## src/rtl/fetch_responder_pkg.sv

```systemverilog
// Shared fetch-interface types used by Fetch, Decode and the fetch responder.
package tachyon_fetch_pkg;

  localparam int ADDR_WIDTH = 32;
  localparam int INSN_SIZE  = 4;
  localparam int ADDR_START = 2;

  typedef struct packed {
    logic [ADDR_WIDTH-1:ADDR_START] addr;
    logic [INSN_SIZE*8-1:0]         insn;
    logic                           fault;
  } fetch_rsp_t;

endpackage

```

## src/rtl/fetch_rsp_fifo.sv

```systemverilog
// Synchronous FIFO of fetch responses with a combinational head, push/pop,
// synchronous clear and an occupancy count.
module fetch_rsp_fifo
  import tachyon_fetch_pkg::*;
#(
  parameter int DEPTH = 4
) (
  input  logic                     clk,
  input  logic                     rst,
  input  logic                     clear,
  input  logic                     push,
  input  fetch_rsp_t               push_data,
  input  logic                     pop,
  output fetch_rsp_t               head,
  output logic [$clog2(DEPTH):0]   count
);

  localparam int PTR_W = $clog2(DEPTH);
  localparam int CNT_W = PTR_W + 1;

  fetch_rsp_t       mem [DEPTH];
  logic [PTR_W-1:0] wr_ptr_reg;
  logic [PTR_W-1:0] rd_ptr_reg;
  logic [CNT_W-1:0] count_reg;
  logic             do_pop;

  assign do_pop = pop && (count_reg != '0);

  // Storage carries no reset so it can map onto plain RAM.
  always_ff @(posedge clk) begin
    if (push) begin
      mem[wr_ptr_reg] <= push_data;
    end
  end

  always_ff @(posedge clk or posedge rst) begin
    if (rst) begin
      wr_ptr_reg <= '0;
      rd_ptr_reg <= '0;
      count_reg  <= '0;
    end else if (clear) begin
      wr_ptr_reg <= '0;
      rd_ptr_reg <= '0;
      count_reg  <= '0;
    end else begin
      if (push) begin
        wr_ptr_reg <= wr_ptr_reg + PTR_W'(1);
      end
      if (do_pop) begin
        rd_ptr_reg <= rd_ptr_reg + PTR_W'(1);
      end
      count_reg <= count_reg + CNT_W'(push) - CNT_W'(do_pop);
    end
  end

  assign head  = mem[rd_ptr_reg];
  assign count = count_reg;

endmodule

```

## src/rtl/fetch_responder.sv

```systemverilog
// Instruction-fetch responder: range-checks word addresses, reads a 1-cycle
// SRAM and returns ordered responses through a credit-limited FIFO.
module fetch_responder #(
  parameter int                    ADDR_WIDTH = 32,
  parameter logic [ADDR_WIDTH-1:2] MEM_BASE   = '0,
  parameter int                    MEM_WORDS  = 1024,
  parameter int                    FIFO_DEPTH = 4
) (
  input  logic                         clk,
  input  logic                         rst,
  input  logic                         req_valid,
  output logic                         req_ready,
  input  logic [ADDR_WIDTH-1:2]        req_addr,
  input  logic                         flush,
  output logic                         mem_rd_en,
  output logic [$clog2(MEM_WORDS)-1:0] mem_rd_addr,
  input  logic [31:0]                  mem_rd_data,
  output logic                         rsp_valid,
  input  logic                         rsp_ready,
  output logic [ADDR_WIDTH-1:2]        rsp_addr,
  output logic [31:0]                  rsp_insn,
  output logic                         rsp_fault
);

  import tachyon_fetch_pkg::fetch_rsp_t;

  localparam int IDX_W = $clog2(MEM_WORDS);
  localparam int CNT_W = $clog2(FIFO_DEPTH) + 1;
  localparam logic [ADDR_WIDTH-1:2] WORDS_W = (ADDR_WIDTH-2)'(MEM_WORDS);

  logic [ADDR_WIDTH-1:2] offset;
  logic                  in_range;
  logic                  accept;
  logic                  inflight_reg;
  logic                  pipe_fault_reg;
  logic [ADDR_WIDTH-1:2] pipe_addr_reg;
  logic [CNT_W-1:0]      fifo_count;
  logic [CNT_W:0]        used;
  logic                  pop;
  fetch_rsp_t            push_data;
  fetch_rsp_t            head;

  // Offset form of the range check stays correct even if MEM_BASE+MEM_WORDS wraps.
  assign offset   = req_addr - MEM_BASE;
  assign in_range = (req_addr >= MEM_BASE) && (offset < WORDS_W);

  // Buffered plus in-flight responses must never exceed the FIFO capacity.
  assign used      = {1'b0, fifo_count} + {{CNT_W{1'b0}}, inflight_reg};
  assign req_ready = !rst && !flush && (used < (CNT_W+1)'(FIFO_DEPTH));
  assign accept    = req_valid && req_ready;

  assign mem_rd_en   = accept && in_range;
  assign mem_rd_addr = offset[IDX_W+1:2];

  // accept is already low during flush, which drops the read in flight.
  always_ff @(posedge clk or posedge rst) begin
    if (rst) begin
      inflight_reg   <= 1'b0;
      pipe_addr_reg  <= '0;
      pipe_fault_reg <= 1'b0;
    end else begin
      inflight_reg <= accept;
      if (accept) begin
        pipe_addr_reg  <= req_addr;
        pipe_fault_reg <= !in_range;
      end
    end
  end

  always_comb begin
    push_data       = '0;
    push_data.addr  = pipe_addr_reg;
    push_data.insn  = pipe_fault_reg ? 32'h0 : mem_rd_data;
    push_data.fault = pipe_fault_reg;
  end

  fetch_rsp_fifo #(
    .DEPTH (FIFO_DEPTH)
  ) u_fifo (
    .clk       (clk),
    .rst       (rst),
    .clear     (flush),
    .push      (inflight_reg),
    .push_data (push_data),
    .pop       (pop),
    .head      (head),
    .count     (fifo_count)
  );

  // FIFO storage is not reset, so the response fields are forced low under reset.
  assign rsp_valid = !rst && (fifo_count != '0);
  assign pop       = rsp_valid && rsp_ready;
  assign rsp_addr  = rst ? '0 : head.addr;
  assign rsp_insn  = rst ? 32'h0 : head.insn;
  assign rsp_fault = rst ? 1'b0 : head.fault;

endmodule
```

## config.mk

```make
export PLATFORM = asap7
export DESIGN_NAME = fetch_responder
export DESIGN_NICKNAME = d
export VERILOG_FILES = /design/src/rtl/fetch_responder_pkg.sv /design/src/rtl/fetch_rsp_fifo.sv /design/src/rtl/fetch_responder.sv
export SDC_FILE = /design/constraint.sdc
export NUM_CORES = 1
export LEC_CHECK = 0
export BUFFER_PORTS_ARGS = -buffer_cell BUFx2_ASAP7_75t_R
export CELL_PAD_IN_SITES_DETAIL_PLACEMENT = 1
export CELL_PAD_IN_SITES_GLOBAL_PLACEMENT = 1
export CORE_MARGIN = 1.2
export CORE_UTILIZATION = 30
export CORNER = TC
export CTS_CLUSTER_SIZE = 10
export DETAILED_ROUTE_END_ITERATION = 6
export HOLD_SLACK_MARGIN = 3.0
export PLACE_DENSITY = 0.67
export SLEW_MARGIN = 0
export SYNTH_ARGS = -nofsm -noshare
export SYNTH_HDL_FRONTEND = slang
export SYNTH_SLANG_ARGS = --single-unit
```

## constraint.sdc

```tcl
# times in ps, capacitances in fF
create_clock -name clk -period 930 [get_ports clk]
set_input_delay 139.5 -clock clk [delete_from_list [all_inputs] [get_ports clk]]
set_output_delay 139.5 -clock clk [all_outputs]
set_load 10 [all_outputs]
```

Word-level counts from Yosys, hierarchy flattened:

Memory sizes are Yosys's and may differ from the RTL's.
Cells that the tools add are included.

* $add $sub $neg: 5
* reductions and logical operators: 13
* multiplexer cells: 11
* order comparisons: 2

Operators by type and width (count)
* $mux W32: 2
* $lt A30 B11 Y1 const B: 1
* $mux W30: 1
* $mux W2: 4
* $logic_and A1 B1 Y1: 7
* $add A2 B1 Y2 const B: 2
* $add A3 B1 Y4: 1
* $lt A4 B3 Y1 const B: 1
* $reduce_bool A2 Y1: 2
* $add A3 B1 Y3: 1
* $logic_not A1 Y1: 3
* $mux W1: 3
* $mux W3: 1
* $reduce_bool A3 Y1: 1
* $sub A3 B1 Y3: 1

* output and inout bits: 76
* memories kept: 1
* RAM bits: 252
* register bits: 39
* logic and storage cells: 38
* input port bits: 67

Memory list
* u_fifo.mem: words 4, bits a word 63, rd ports 1, clocked after memory_dff 0, write ports 1, RTL line fetch_rsp_fifo.sv:21 `fetch_rsp_t mem [DEPTH];`

Depth between registers and ports, before layout:

* depth in word-level cells: 6
* gate-level depth with buffers: 7
* gate-level depth less buffers: 7

By module:

Synthesis repeated with hierarchy kept, for this count alone.

* cell total of the unflattened synthesis: 1605
* area total of the unflattened synthesis: 201.583 µm²

By module, submodules not included
* fetch_rsp_fifo: cells each 1341, area each 170.265 µm², seq. area each 76.137 µm², times used 1
* fetch_responder: cells each 264, area each 31.318 µm², seq. area each 12.131 µm², times used 1

Worst setup path before layout:

Ideal clock, no wire load.

* kind: input to output
* start: in rst
* end: out rsp_addr[22] (netlist name)
* path slack: 463.8 ps
* path buffers: 2
* data arrival time: 326.7 ps
* stages on the path: 4
* cells stage by stage: INVx1 -> BUFx2 -> BUFx2 -> OA21x2

* cells in the longest elaborated chain, start to end: 1

Ends and longest elaborated chain
* start, declared: RTL line fetch_responder.sv:10 `input logic rst,`
* $mux W30: RTL line fetch_responder.sv:93 `assign rsp_addr = rst ? '0 : head.addr;`
* end, declared: RTL line fetch_responder.sv:20 `output logic [ADDR_WIDTH-1:2] rsp_addr,`

No other way between the ends.

Worst setup path in the final report:

* start: reg u_fifo.rd_ptr_reg[1]
* end: out rsp_insn[10]

* cells in the longest elaborated chain, start to end: 2

Ends and longest elaborated chain
* start, declared: RTL line fetch_rsp_fifo.sv:23 `logic [PTR_W-1:0] rd_ptr_reg;`
* start signal, assigned: RTL line fetch_rsp_fifo.sv:50 `rd_ptr_reg <= rd_ptr_reg + PTR_W'(1);`
* $mem_v2 Z4 W63
* $mux W32: RTL line fetch_responder.sv:94 `assign rsp_insn = rst ? 32'h0 : head.insn;`
* end, declared: RTL line fetch_responder.sv:21 `output logic [31:0] rsp_insn,`

No other way between the ends.

==> metrics.cfg <==
[power]
power_frac_comb_pct = 23.0
powerDensity_nw_per_um2 = 5830
power_switching_w = 0.000383
sw_frac_of_total_pct = 29.7
ir_worst_vdd_mv = 1.49
leakage_nw = 216
pwr-share-seq_pct = 44.4
p_clk_share_pct = 32.6
p_int_w = 0.000905

[yosys]
ys_warn_count = 1
netlist_area_um2 = 197
ys_seq_area_share_pct = 44.8
syn_avg_cell_area_um2 = 0.130
yosysTopAreaCell = DFFHQNx1
synthFlopType = DFFHQNx1
ys_types = 27
async_reset_ff_share_pct = 13.4
yosysTopAreaCellShare_pct = 37.3
synth-seq-cells = 291
synth_area_leaders = DFFHQNx1 37%, NAND2x1 11%, OA21x2 9.7%, DFFASRHQNx1 7.5%, OA211x2 7.5%
syn-instance-count = 1511

[routing]
via_count = 13000
route.m4.wl_um = 277
routed_via_density = 6.94
first_pass_iters = 4
wire_per_inst_um = 2.43
drc_errors = 0
drtIter0Drc = 243
wl_m2_um = 1980
ant_nets = 0
wl_um = 4560
wl_m3_um = 2170

[clock_tree]
root_buffer = BUFx8
clk_pin_slew_ps = 11
clock_latency_ps = 91
cts_made_buffers = 35
cts-resized-gates = 0
cts_tree = done
ctsHoldBuffers = 0
clkSinkCount = 291
h-tree-depth = 2
postCtsSetupRepairBufs = 0
cts_max_path_buffers = 3

[finish]
syn_to_final_growth_pct = 12.1
largest_reg_flops = 252
finalNetCount = 1690
mostFrequentLayoutCells = 252 x DFFHQNx1, 251 x NAND2x1, 188 x OA21x2, 162 x AND2x2, 155 x BUFx2
final_common_cell = DFFHQNx1
drive_gt1_share_pct = 42.5
antennaDiodeCount = 0

[timing]
grt_setup_unrepaired = no
worst_slew_pin_slew_ps = 251
fin_crit_sh_pct = 66.1
hold_ws_ps = 53.5
fmax_ghz = 1.63
finalHoldViolations = 0
tns_ps = 0
skew_ps = 9.15
report.final.setup_viol = 0
layout_min_cycle_time_ps = 615
finalMaxSlewViolations = 0
maxSlewHeadroom_pct = 21.7

[critical_path]
max_stage_delay_ps = 63
crit_type = reg -> out
crit_path_cell_trace = BUFx10 -> BUFx24 -> NAND2x1 -> OA211x2 -> OA21x2 -> BUFx2
cp.required_ps = 791
crit_fanout = 92
end_kind = output port
critPathArrivalTime_ps = 475
worst_path_max_delay_cell = DFFASRHQNx1
start_kind = register

[die]
core-area_um2 = 648
rows = 94
fp.dieArea_um2 = 785
ios = 143
die_w_um = 28.0
initial_core_util_pct = 30.4
die-height_um = 28.0

[hold_path]
hp-class = reg -> reg

[job]
drv_cap = 0

[grt]
overflow = 0
grt_pass1_wl_um = 6940
grt_max_degree = 181
grt_pass1_vias = 12600
track_usage_pct = 6.87

[status]
outcome = finished clean

[placed_design]
gp_congestion = 0.528
io_buffers = 142
dp_hpwl_um = 2780

worst max-delay path, delay by kind of cell (launching register included):
kind            cells  cell delay [ps]
buf+inv             3              133
flops               1               63
compound gates      2               58
simple gates        1               46
logic make-up after synthesis:
| kind of cell | count (synthesis) | share of synthesized area [%] |
|---|---|---|
| other | 1 | 0.0222 |
| DFF | 291 | 44.8 |
| AOI/OAI and AO/OA | 476 | 25.4 |
| xor gates and xnor gates | 4 | 0.326 |
| adders and majority gates | 1 | 0.104 |
| buffers and inverters | 263 | 8.03 |
| and+or+nand+nor | 475 | 21.3 |
power groups by stage:
stage | clock, W | combinational [W] | sequential [W]
2_1_floorplan | 0 | 0.000257 | 0.000572
3_3_place_gp | 0 | 0.000296 | 0.000579
3_5_place_dp | 0 | 0.000298 | 0.000581
4_1_cts | 0.000425 | 0.000300 | 0.000572
5_1_grt | 0.000438 | 0.000311 | 0.000577
6_report | 0.000419 | 0.000297 | 0.000572
per-stage QoR:
stage	util [%]	setup slack [ps]	cell area, um^2	std cells	total power [W]
floorplan	-	464	199	1549	0.000829
global placement	32.1	393	208	1820	0.000876
detailed placement	32.1	390	208	1820	0.000879
CTS	34.0	378	220	1872	0.00130
global route	34.1	335	221	1873	0.00133
finish	34.1	316	221	1873	0.00129
layer usage:
layer / global-route usage [%] / vias up / part of all wire [%]
M3: 13.7 / 493 / 48
M7: 0 / - / 0
M1: - / 5099 / -
M6: 0 / 0 / 0
M4: 1.48 / 124 / 6.1
M2: 16.6 / 7286 / 43
M5: 1.64 / 0 / 3.0
cells in the mapped netlist (2+ instances only):
library cell  number
AOI21x1           64
AND3x1             6
AO21x1            98
DFFASRHQNx1       39
AND2x2           162
NOR2x1            36
NAND2x1          251
XNOR2x2            2
BUFx6f             2
OA21x2           188
OR3x1              9
OA211x2          126
BUFx4f             5
BUFx3             22
BUFx2             94
INVx1            139
DFFHQNx1         252
XOR2x2             2
NOR3x1             2
OR4x1              5
final cells by class:
class                           count  area, um^2
Tie cell                           39        1.71
Tap cell                          236        6.88
Clock inverter                      3       0.846
Timing Repair Buffer              159        12.4
Inverter                          140        6.21
Fill cell                        3633         427
Sequential cell                   291        88.3
Clock buffer                       49        11.8
Multi-Input combinational cell    956        92.8
worst paths after layout:
path / end / slack, ps / from / cells past startpoint
max: rsp_insn[10] / 316 / u_fifo.rd_ptr_reg[1]$_DFFE_PP0P_ / 6
min: u_fifo.mem[1][36]$_DFFE_PP_ / 53 / u_fifo.mem[1][36]$_DFFE_PP_ / 1
max reg2reg: u_fifo.mem[0][17]$_DFFE_PP_ / 527 / inflight_reg$_DFF_PP0_ / 5
min reg2reg: u_fifo.mem[1][36]$_DFFE_PP_ / 53 / u_fifo.mem[1][36]$_DFFE_PP_ / 1
max in group asynchronous: pipe_addr_reg[2]$_DFFE_PP0P_ / 693 / rst / 3
min in group asynchronous: u_fifo.count[2]$_DFF_PP0_ / 98 / rst / 2
(Power assumes the default switching activity.)
